$ cat src/rtl/alu_muldiv_sequencer.sv
// Multi-cycle MULT/DIV sequencer for the MIPS EX stage; drives the shared ALU one step per clock.
// Optional signed operation is enabled by defining SIGNED_MULDIV_EN.
module alu_muldiv_sequencer #(
  parameter int         XLEN     = 32,
  parameter logic [3:0] ALU_ADD  = 4'b0010,
  parameter logic [3:0] ALU_SUB  = 4'b0110,
  parameter logic [3:0] ALU_IDLE = 4'b0000
) (
  input  logic            i_clk,
  input  logic            i_rst_n,
  input  logic            i_start,
  input  logic [1:0]      i_op,
  input  logic [XLEN-1:0] i_rs_data,
  input  logic [XLEN-1:0] i_rt_data,
  output logic [XLEN-1:0] o_alu_a,
  output logic [XLEN-1:0] o_alu_b,
  output logic [3:0]      o_alu_ctrl,
  input  logic [XLEN-1:0] i_alu_result,
  output logic            o_busy,
  output logic            o_done,
  output logic            o_div_by_zero,
  output logic [XLEN-1:0] o_hi,
  output logic [XLEN-1:0] o_lo
);

`ifdef SIGNED_MULDIV_EN
  localparam logic SIGNED_EN = 1'b1;
`else
  localparam logic SIGNED_EN = 1'b0;
`endif

  typedef enum logic [1:0] {S_IDLE, S_LOAD, S_ITER, S_DONE} state_t;

  state_t            r_state, w_next;
  logic [4:0]        r_cnt;
  logic              r_is_div, r_neg_a, r_neg_b;
  logic [XLEN-1:0]   r_opa, r_opb, r_m, r_hi, r_lo;
  logic              r_busy, r_done, r_dz;
  logic              w_div0, w_carry, w_borrow;
  logic [XLEN-1:0]   w_mag_a, w_mag_b;
  logic [2*XLEN-1:0] w_prod_neg;

  // opB is kept raw for the whole op, so the zero-divisor test stays valid through DONE
  assign w_div0     = r_is_div && (r_opb == '0);
  assign w_mag_a    = r_neg_a ? -r_opa : r_opa;
  assign w_mag_b    = r_neg_b ? -r_opb : r_opb;
  assign w_prod_neg = -{r_hi, r_lo};

  assign w_carry  = (o_alu_a[XLEN-1] & o_alu_b[XLEN-1]) |
                    ((o_alu_a[XLEN-1] | o_alu_b[XLEN-1]) & ~i_alu_result[XLEN-1]);
  assign w_borrow = (~o_alu_a[XLEN-1] & o_alu_b[XLEN-1]) |
                    (~(o_alu_a[XLEN-1] ^ o_alu_b[XLEN-1]) & i_alu_result[XLEN-1]);

  always_ff @(posedge i_clk) begin
    if (!i_rst_n) r_state <= S_IDLE;
    else          r_state <= w_next;
  end

  always_comb begin
    w_next     = r_state;
    o_alu_a    = '0;
    o_alu_b    = '0;
    o_alu_ctrl = ALU_IDLE;
    case (r_state)
      S_IDLE: if (i_start) w_next = S_LOAD;
      S_LOAD: w_next = w_div0 ? S_DONE : S_ITER;
      S_ITER: begin
        if (r_is_div) begin
          o_alu_a    = {r_hi[XLEN-2:0], r_lo[XLEN-1]};
          o_alu_b    = r_m;
          o_alu_ctrl = ALU_SUB;
        end else begin
          o_alu_a    = r_hi;
          o_alu_b    = r_lo[0] ? r_m : '0;
          o_alu_ctrl = ALU_ADD;
        end
        if (r_cnt == 5'(XLEN-1)) w_next = S_DONE;
      end
      S_DONE:  w_next = S_IDLE;
      default: w_next = S_IDLE;
    endcase
  end

  always_ff @(posedge i_clk) begin
    if (!i_rst_n) begin
      r_cnt    <= '0;
      r_is_div <= 1'b0;
      r_neg_a  <= 1'b0;
      r_neg_b  <= 1'b0;
      r_opa    <= '0;
      r_opb    <= '0;
      r_m      <= '0;
      r_hi     <= '0;
      r_lo     <= '0;
      r_busy   <= 1'b0;
      r_done   <= 1'b0;
      r_dz     <= 1'b0;
    end else begin
      // status outputs lag the state by one cycle
      r_busy <= (r_state == S_LOAD) || (r_state == S_ITER);
      r_done <= (r_state == S_DONE);
      case (r_state)
        S_IDLE: if (i_start) begin
          r_is_div <= i_op[0];
          r_neg_a  <= SIGNED_EN & i_op[1] & i_rs_data[XLEN-1];
          r_neg_b  <= SIGNED_EN & i_op[1] & i_rt_data[XLEN-1];
          r_opa    <= i_rs_data;
          r_opb    <= i_rt_data;
        end
        S_LOAD: begin
          r_dz  <= 1'b0;
          r_cnt <= '0;
          if (w_div0) begin
            r_hi <= r_opa;
            r_lo <= '1;
          end else if (r_is_div) begin
            r_hi <= '0;
            r_lo <= w_mag_a;
            r_m  <= w_mag_b;
          end else begin
            r_hi <= '0;
            r_lo <= w_mag_b;
            r_m  <= w_mag_a;
          end
        end
        S_ITER: begin
          r_cnt <= r_cnt + 5'd1;
          if (!r_is_div) begin
            {r_hi, r_lo} <= {w_carry, i_alu_result, r_lo[XLEN-1:1]};
          end else if (r_hi[XLEN-1] | ~w_borrow) begin
            r_hi <= i_alu_result;
            r_lo <= {r_lo[XLEN-2:0], 1'b1};
          end else begin
            r_hi <= o_alu_a;
            r_lo <= {r_lo[XLEN-2:0], 1'b0};
          end
        end
        S_DONE: begin
          r_dz <= w_div0;
          if (!w_div0) begin
            if (!r_is_div) begin
              if (r_neg_a ^ r_neg_b) {r_hi, r_lo} <= w_prod_neg;
            end else begin
              if (r_neg_a ^ r_neg_b) r_lo <= -r_lo;
              if (r_neg_a)           r_hi <= -r_hi;
            end
          end
        end
        default: ;
      endcase
    end
  end

  assign o_busy        = r_busy;
  assign o_done        = r_done;
  assign o_div_by_zero = r_dz;
  assign o_hi          = r_hi;
  assign o_lo          = r_lo;

endmodule
$ cat config.mk
export PLATFORM = asap7
export DESIGN_NAME = alu_muldiv_sequencer
export DESIGN_NICKNAME = d
export VERILOG_FILES = /design/src/rtl/alu_muldiv_sequencer.sv
export SDC_FILE = /design/constraint.sdc
export NUM_CORES = 1
export LEC_CHECK = 0
export BUFFER_PORTS_ARGS = -buffer_cell BUFx2_ASAP7_75t_R
export CORE_AREA = 0.5 0.5 23 23.2
export CORNER = WC
export CTS_BUF_LIST = BUFx8_ASAP7_75t_R
export CTS_CLUSTER_DIAMETER = 50
export DETAILED_ROUTE_END_ITERATION = 10
export DIE_AREA = 0 0 23.5 23.7
export SLEW_MARGIN = 30
export SYNTH_ARGS = -nofsm -noshare
export SYNTH_HDL_FRONTEND = slang
export SYNTH_SLANG_ARGS = --single-unit
$ cat constraint.sdc
# times in ps, capacitances in fF
create_clock -name i_clk -period 770 [get_ports i_clk]
set_clock_uncertainty 20 [all_clocks]
set_input_delay 154 -clock i_clk [delete_from_list [all_inputs] [get_ports i_clk]]
set_output_delay 154 -clock i_clk [all_outputs]
set_load 2 [all_outputs]
==> results of run 1 <==
-- state kept, by name, summed over array words and instances (netlist names), 2 cells and up --
signal	flops
r_m	32
r_cnt	5
r_state	2
r_opa	32
o_lo	32
o_hi	32
r_opb	32
-- through the flow --
| step | instances | util, % |
|---|---|---|
| floorplan | 1414 | - |
| global placement | 1540 | 32.3 |
| detailed placement | 1542 | 32.4 |
| CTS | 1574 | 33.3 |
| global route | 1581 | 33.6 |
| finish | 1581 | 33.6 |
-- where the power goes --
group / total (mW) / internal (mW) / leakage, nW / switching, mW
clock: 0.153 / 0.0689 / 77.8 / 0.0837
combinational: 0.144 / 0.0665 / 1630 / 0.0761
sequential: 0.249 / 0.231 / 464 / 0.0168
-- layout make-up --
class,instances,share of cell area [%]
flip-flops and latches,171,29.6
well taps,166,2.87
clock buffers,18,1.87
inverters,108,2.90
clock inverters,14,0.951
multi-input cells,832,49.1
repair buffers,270,12.7
tie cells,2,0.0518
-- critical path: stages, from the launching register on --
cell	delay [ps]
DFFHQNx2	98
INVx5	26
NAND2x2	51
INVx2	78
BUFx3	73
OA211x2	74
BUFx2	40
-- cells in the final DEF (no fill, tap or decap), types with 2 or more instances in the layout --
master / n
AND2x2: 14
AND3x1: 37
AND4x1: 6
AND5x1: 3
AO21x1: 109
AO21x2: 2
AO221x1: 8
AO22x1: 4
AO22x2: 5
AO32x1: 75
AOI21x1: 3
BUFx12f: 2
BUFx16f: 2
BUFx2: 248
BUFx3: 5
BUFx5: 4
BUFx6f: 7
BUFx8: 18
DFFHQNx1: 169
INVx1: 107
INVx2: 4
INVx4: 3
INVx5: 5
NAND2x1: 203
NAND2x2: 2
NOR2x1: 75
OA211x2: 170
OA21x2: 66
OAI21x1: 3
OR2x2: 3
OR3x1: 34
OR4x1: 3
TIELOx1: 2
-- path summary, 6_finish.rpt --
kind	from	slack, ps	to
max	r_state[1]	55	o_alu_a[0]
min	i_rt_data[21]	82	r_opb[21]
max reg2reg	r_opb[5]	109	o_hi[6]
min reg2reg	o_lo[20]	89	o_lo[20]
-- cells by family (layout without fill, tap and decap cells) --
kind of cell | after synthesis | in the layout
AOI/OAI and AO/OA | 448 | 448
xor gates and xnor gates | 1 | 1
and+or+nand+nor | 382 | 382
adders and majority gates | 1 | 1
other | 1 | 2
DFF | 171 | 171
buffers and inverters | 409 | 410
-- per-layer routing --
metal  global-route usage, %  vias up  wire [µm]
M7                         0        -          0
M4                      3.83      128        538
M5                      1.81        0         96
M2                      25.6     7003       2000
M6                         0        0          0
M3                      16.4     1070       1920
M1                         -     4717          -
-- timing repair --
item,in CTS,in global routing
endpoints found under the setup margin,0,10
hold endpoints to repair,0,0
setup buffers,0,1
hold buffers,0,0
==> flow_summary.json, run 1 <==
{
  "vias": 12900,
  "totalWireLength_um": 4550,
  "cts_tree": "done",
  "worstPathMaxFanout": 28,
  "async_flop_share_pct": 0,
  "place_worst_setup_slack_ps": 89.4,
  "yosys.area_share.simple_pct": 21.1,
  "synth_xor_area_share_pct": 0.100,
  "cts_made_buffers": 17,
  "antenna_cells": 0,
  "ys.flop_type": "DFFHQNx1",
  "synth_area_leader_cell": "DFFHQNx1",
  "grt_max_degree": 80,
  "slew_headroom_pct": 33.3,
  "hold_depth": 2,
  "peakVddDrop_v": 0.00121,
  "io_buffers": 232,
  "drc": 0,
  "synth_compound_area_share_pct": 30.3,
  "drt_iter0_markers": 428,
  "dpl.hpwl_um": 3230,
  "r2r_cells": 8,
  "ant_nets": 0,
  "setup_viol": 0,
  "clk_latency_ps": 100,
  "setup.worst_path.start_class": "flop",
  "holdWs_ps": 82.2,
  "arrival_ps": 541,
  "die-area_um2": 557,
  "drive_gt1_share_pct": 40.4,
  "dr.pass1.iters": 4,
  "rows": 83,
  "finalHoldViolCount": 0,
  "synth-seq-cells": 171,
  "n_fill_cell": 2450,
  "yosysTopAreaCellShare_pct": 31.1,
  "min_period_ps": 715,
  "syn_area_per_cell_um2": 0.114,
  "maxCapViolCount": 0,
  "syn_area_um2": 160,
  "synth_comb_area_leader": "compound AO/OA/AOI/OAI gates",
  "setup_slack_ps": 54.7,
  "syn2layout_area_growth_pct": 5.18,
  "slew_viol_final": 0,
  "pwr_density_cell_nw_per_um2": 3230,
  "cts_resized": 0,
  "h-tree-depth": 4,
  "crit_required_ps": 596,
  "clk_pin_slew_ps": 28,
  "hp-class": "input pin to flop",
  "grt_pass1_vias": 10900,
  "seqCellArea_um2": 49.9,
  "synth_warnings": 1,
  "period_share_pct": 92.9,
  "placed_cell_area_um2": 163,
  "clock_tree.root_cell": "BUFx8",
  "vias_per_cell": 8.17,
  "worst_slew_pin_slew_ps": 213,
  "max_freq_mhz": 1400,
  "die-width_um": 23.5,
  "fp.coreArea_um2": 502,
  "synth_commonest_cells": "BUFx2, NAND2x1, DFFHQNx1, OA211x2, AO21x1",
  "fin_nets": 1503,
  "wire_per_inst_um": 2.88,
  "end_kind": "primary output",
  "status": "finished clean",
  "clk_path_buf_depth": 2,
  "die_y_um": 23.7,
  "multi_input_area_um2": 82.8,
  "grt_first_pass_wirelength_um": 6510,
  "setup_tns_ps": 0,
  "synth_cell_types": 37,
  "num_io_pins": 236,
  "seq_area_frac_synth_pct": 31.1,
  "grt_usage_pct": 9.67,
  "fin_area_um2": 169,
  "syn_inst": 1413,
  "p_total_uw": 546,
  "routabilityCongestion": 0.564,
  "clock_sinks": 171,
  "rsz0062_at_grt": "false",
  "yosysMostFrequentCell": "BUFx2",
  "synth.area.top_cells": "DFFHQNx1, OA211x2, BUFx2",
  "p_leak_nw": 2170,
  "synth_adder_area_share_pct": 0.0818,
  "grt.overflow.total": 0,
  "worstSetupPathType": "flop to primary output",
  "start_util_pct": 31.9
}
No activity file was read; power rests on OpenSTA's default activity.
==> run 2, diff against run 1 <==
- GPL_TIMING_DRIVEN: not set -> 0
- clock period: 770 -> 930 ps (I/O delays scaled with it)
==> run 2 against run 1 <==
  * Via count grew 13%
  * Critical path depth grew 4
  * Sequential share of layout area is 2.9 points lower
  * Global-route usage up 2.0 points
  * Wire length rose by 21%
  * Combinational power hardly changed
  * Register-to-register slack better by 250 ps
  * Design area grew 11%
  * Die area is the same
  * Sequential power fell by 18%
  * Highest routed layer is now M6
==> flow_summary.json, run 2 (same netlist as run 1, synthesis figures left out) <==
{
  "grt_usage_pct": 11.6,
  "crit_top_cell": "BUFx2",
  "rows": 83,
  "min_period_ps": 873,
  "pwr_density_cell_nw_per_um2": 2540,
  "totalWireLength_um": 5500,
  "rsz0062_at_grt": "false",
  "clkPwrFrac_pct": 26.5,
  "clock_tree.root_cell": "BUFx8",
  "finalHoldViolCount": 0,
  "layout_commonest_cell": "BUFx2",
  "drt_iter0_markers": 394,
  "peakVddDrop_v": 0.00105,
  "arrival_ps": 667,
  "end_kind": "primary output",
  "clock_sinks": 171,
  "seqPwrFrac_pct": 43.3,
  "worstPathMaxFanout": 10,
  "vias_per_cell": 7.91,
  "wl_m3_um": 2440,
  "fp.coreArea_um2": 502,
  "cp_top_family": "buffers and inverters",
  "die-width_um": 23.5,
  "cts_hold_buf": 0,
  "status": "finished clean",
  "grt_first_pass_wirelength_um": 7730,
  "io_buffers": 231,
  "wire_per_inst_um": 2.98,
  "maxCapViolCount": 0,
  "drc": 0,
  "wl_m4_um": 813,
  "antenna_cells": 0,
  "die_y_um": 23.7,
  "slew_viol_final": 0,
  "cp_slowest_cell": "DFFHQNx1",
  "h-tree-depth": 4,
  "slew_headroom_pct": 59.8,
  "die-area_um2": 557,
  "setup_viol": 0,
  "vias": 14600,
  "p_leak_nw": 2570,
  "crit_chain": "BUFx4f -> INVx4 -> BUFx3 -> BUFx2 -> BUFx2 -> BUFx3 -> NAND2x1 -> OA211x2 -> BUFx2 -> BUFx2",
  "cts_tree": "done",
  "cts_made_buffers": 17,
  "hp-class": "flop to flop",
  "clk_latency_ps": 98,
  "dpl.hpwl_um": 4340,
  "cts_resized": 0,
  "worstSetupPathType": "flop to primary output",
  "wl_m2_um": 2070,
  "crit_required_ps": 724,
  "fin_nets": 1765,
  "grt_pass1_vias": 12500,
  "p_int_uw": 317,
  "grt_max_degree": 17,
  "n_fill_cell": 2625,
  "drive_gt1_share_pct": 49.4,
  "r2r_slack_ps": 355,
  "placed_cell_area_um2": 182,
  "comb_power_share_pct": 30.1,
  "setup_tns_ps": 0,
  "swShare_pct": 32.7,
  "syn2layout_area_growth_pct": 16.5,
  "clk_pin_slew_ps": 27,
  "dr.pass1.iters": 4,
  "start_util_pct": 31.9,
  "num_io_pins": 236,
  "worst_slew_pin_slew_ps": 129,
  "critPathMaxStageDelay_ps": 80,
  "ant_nets": 0,
  "routabilityCongestion": 0.629,
  "cts_setup_buffers": 0,
  "clk_path_buf_depth": 2,
  "grt.overflow.total": 0,
  "p_sw_uw": 155,
  "max_freq_mhz": 1150,
  "period_share_pct": 93.9,
  "most-common-layout-cells": "BUFx2, NAND2x1, DFFHQNx1",
  "path_buf_inv": 8,
  "fin_area_um2": 187,
  "setup.worst_path.start_class": "flop"
}
-- run 2: cell types whose count changed in the layout (fill, tap and decap cells not counted), sizes merged --
cell / change
BUF: +262
INV: -1
-- run 2: metrics by stage --
stage,cells,hold slack (ps),setup WS [ps],util [%],power (mW)
after global routing,1842,109,38.1,37.2,0.486
final,1842,102,56.8,37.2,0.474
after floorplan,1414,112,281,-,0.317
after global placement,1811,103,175,36.3,0.352
after CTS,1842,104,64.8,37.2,0.473
after detailed placement,1811,104,175,36.3,0.353
-- run 2: path summary, 6_finish.rpt --
path / from / end / cells past startpoint
setup / recovery: r_is_div / o_alu_a[10] / 10
hold reg to reg: o_div_by_zero / o_div_by_zero / 3
hold / removal: o_div_by_zero / o_div_by_zero / 3
setup reg to reg: r_opb[5] / r_m[22] / 8
-- run 2: area by class of cell --
class / count / area, µm² / area share (%)
Multi-Input combinational cell: 832 / 82.8 / 44.3
Sequential cell: 171 / 49.9 / 26.7
Buffer: 301 / 22.8 / 12.2
Timing Repair Buffer: 231 / 16.8 / 9.01
Tap cell: 166 / 4.84 / 2.59
Inverter: 108 / 4.83 / 2.58
Clock buffer: 18 / 3.15 / 1.69
Clock inverter: 13 / 1.59 / 0.850
Tie cell: 2 / 0.0875 / 0.0468
-- run 2: power by group through the flow --
stage                     registers (mW)  logic [mW]  clock network (mW)
final                              0.205       0.143               0.126
after global routing               0.206       0.149               0.131
after CTS                          0.205       0.142               0.126
after detailed placement           0.211       0.141                   0
after global placement             0.211       0.141                   0
after floorplan                    0.209       0.108                   0
-- run 2: routing by layer --
metal,global-route usage (%),share of wire [%],vias up
M7,0,0,-
M4,4.76,15,162
M5,2.46,3.0,2
M1,-,-,5240
M6,0,0.073,0
M2,27.9,38,7888
M3,21.8,44,1285
-- run 2: worst reg2reg max path, delay by kind of cell, from the launching register on --
kind	cells	stage delay, ps
simple gates	3	191
buf+inv	3	128
compound gates	2	112
flops	1	106
==> run 3, diff against run 2 <==
- MAX_ROUTING_LAYER: not set -> M5
- RECOVER_POWER: not set -> 25
==> run 3 against run 2 <==
  * Sequential power barely moved
  * Largest cell class unchanged
  * Flip-flop and latch count did not move
  * Largest power group unchanged
  * Worst setup slack got worse by 0.84 ps
==> flow_summary.json, run 3 (same netlist as run 1, synthesis figures left out) <==
{
  "grt_first_pass_wirelength_um": 7730,
  "cts_setup_buffers": 0,
  "vias_per_cell": 7.78,
  "die-area_um2": 557,
  "seqCellArea_um2": 49.9,
  "cts_resized": 0,
  "worstPathMaxFanout": 10,
  "dr.pass1.iters": 4,
  "grt_pass1_vias": 12500,
  "cp_slowest_cell": "DFFHQNx1",
  "clk_latency_ps": 98,
  "worst_slew_pin_slew_ps": 125,
  "period_share_pct": 94.0,
  "critPathMaxStageDelay_ps": 80,
  "seqPwrFrac_pct": 43.3,
  "clock_tree.root_cell": "BUFx8",
  "arrival_ps": 668,
  "drive_gt1_share_pct": 49.4,
  "crit_top_cell": "BUFx2",
  "start_util_pct": 31.9,
  "wire_per_inst_um": 2.98,
  "fp.coreArea_um2": 502,
  "clkPwrFrac_pct": 26.6,
  "maxCapViolCount": 0,
  "path_buf_inv": 8,
  "p_sw_uw": 155,
  "peakVddDrop_v": 0.00106,
  "num_io_pins": 236,
  "cts_hold_buf": 0,
  "cp_top_family": "buffers and inverters",
  "end_kind": "primary output",
  "io_buffers": 231,
  "hp-class": "flop to flop",
  "ant_nets": 0,
  "pwr_density_cell_nw_per_um2": 2540,
  "grt.overflow.total": 0,
  "antenna_cells": 0,
  "min_period_ps": 874,
  "drt_iter0_markers": 386,
  "layout_commonest_cell": "BUFx2",
  "setup.worst_path.start_class": "flop",
  "rsz0062_at_grt": "false",
  "fin_nets": 1765,
  "syn2layout_area_growth_pct": 16.5,
  "comb_power_share_pct": 30.1,
  "die-width_um": 23.5,
  "status": "finished clean",
  "max_freq_mhz": 1140,
  "worstSetupPathType": "flop to primary output",
  "die_y_um": 23.7,
  "wl_m3_um": 2440,
  "rows": 83,
  "clock_sinks": 171,
  "holdWs_ps": 103,
  "clk_pin_slew_ps": 27,
  "totalWireLength_um": 5490,
  "p_leak_nw": 2570,
  "vias": 14300,
  "finalHoldViolCount": 0,
  "crit_required_ps": 724,
  "multi_input_area_um2": 82.8,
  "slew_viol_final": 0,
  "drc": 0,
  "wl_m2_um": 2120,
  "setup_tns_ps": 0,
  "wl_m4_um": 765,
  "routabilityCongestion": 0.711,
  "slew_headroom_pct": 60.9,
  "grt_max_degree": 17,
  "dp_cells": 1811,
  "n_fill_cell": 2626,
  "cts_made_buffers": 17,
  "grt_usage_pct": 15.1,
  "cts_tree": "done",
  "dpl.hpwl_um": 4340,
  "swShare_pct": 32.7,
  "clk_path_buf_depth": 2,
  "setup_viol": 0,
  "r2r_slack_ps": 355,
  "p_int_uw": 317,
  "most-common-layout-cells": "BUFx2, NAND2x1, DFFHQNx1",
  "h-tree-depth": 4,
  "crit_chain": "BUFx4f -> INVx4 -> BUFx3 -> BUFx2 -> BUFx2 -> BUFx3 -> NAND2x1 -> OA211x2 -> BUFx2 -> BUFx2",
  "instances_no_fill": 1842
}
run 3: worst min-delay path: cells and delay by family (launching register included):
| kind | cells | cell delay (ps) |
|---|---|---|
| flops | 1 | 73 |
| simple gates | 1 | 27 |
| compound gates | 1 | 29 |
| buf+inv | 1 | 16 |
run 3: final cells by class:
cell class / count / area share (%)
inverters: 108 / 2.58
repair buffers: 231 / 9.01
clock inverters: 13 / 0.851
multi-input cells: 832 / 44.3
well taps: 166 / 2.59
plain buffers: 301 / 12.2
clock buffers: 18 / 1.69
flip-flops and latches: 171 / 26.7
tie cells: 2 / 0.0468
run 3: power by group through the flow:
stage	combinational [mW]	sequential (mW)	clock, mW
3_3_place_gp	0.141	0.211	0
6_report	0.143	0.205	0.126
3_5_place_dp	0.141	0.211	0
5_1_grt	0.149	0.206	0.131
4_1_cts	0.142	0.205	0.126
2_1_floorplan	0.108	0.209	0
run 3: path summary, 6_finish.rpt:
| kind | from | endpoint | cells after the start |
|---|---|---|---|
| setup / recovery | r_is_div | o_alu_a[10] | 10 |
| hold / removal | o_div_by_zero | o_div_by_zero | 3 |
| setup reg to reg | r_opb[5] | r_m[22] | 8 |
| hold reg to reg | o_div_by_zero | o_div_by_zero | 3 |
run 3: stage by stage:
| step | cell area [µm²] | util (%) | total power [mW] | worst slack (ps) |
|---|---|---|---|---|
| 3_3_place_gp | 182 | 36.3 | 0.352 | 174 |
| 2_1_floorplan | 160 | - | 0.317 | 281 |
| 4_1_cts | 187 | 37.2 | 0.473 | 64.6 |
| 3_5_place_dp | 182 | 36.3 | 0.353 | 174 |
| 5_1_grt | 187 | 37.2 | 0.486 | 37.6 |
| 6_report | 187 | 37.2 | 0.474 | 56.0 |
run 3: per-layer routing:
layer | vias up | GRT usage (%) | part of all wire, %
M1 | 5240 | - | -
M2 | 7749 | 28.0 | 39
M3 | 1184 | 21.9 | 44
M4 | 164 | 4.63 | 14
M5 | 0 | 2.45 | 3.1
M6 | 0 | - | 0
M7 | - | - | 0
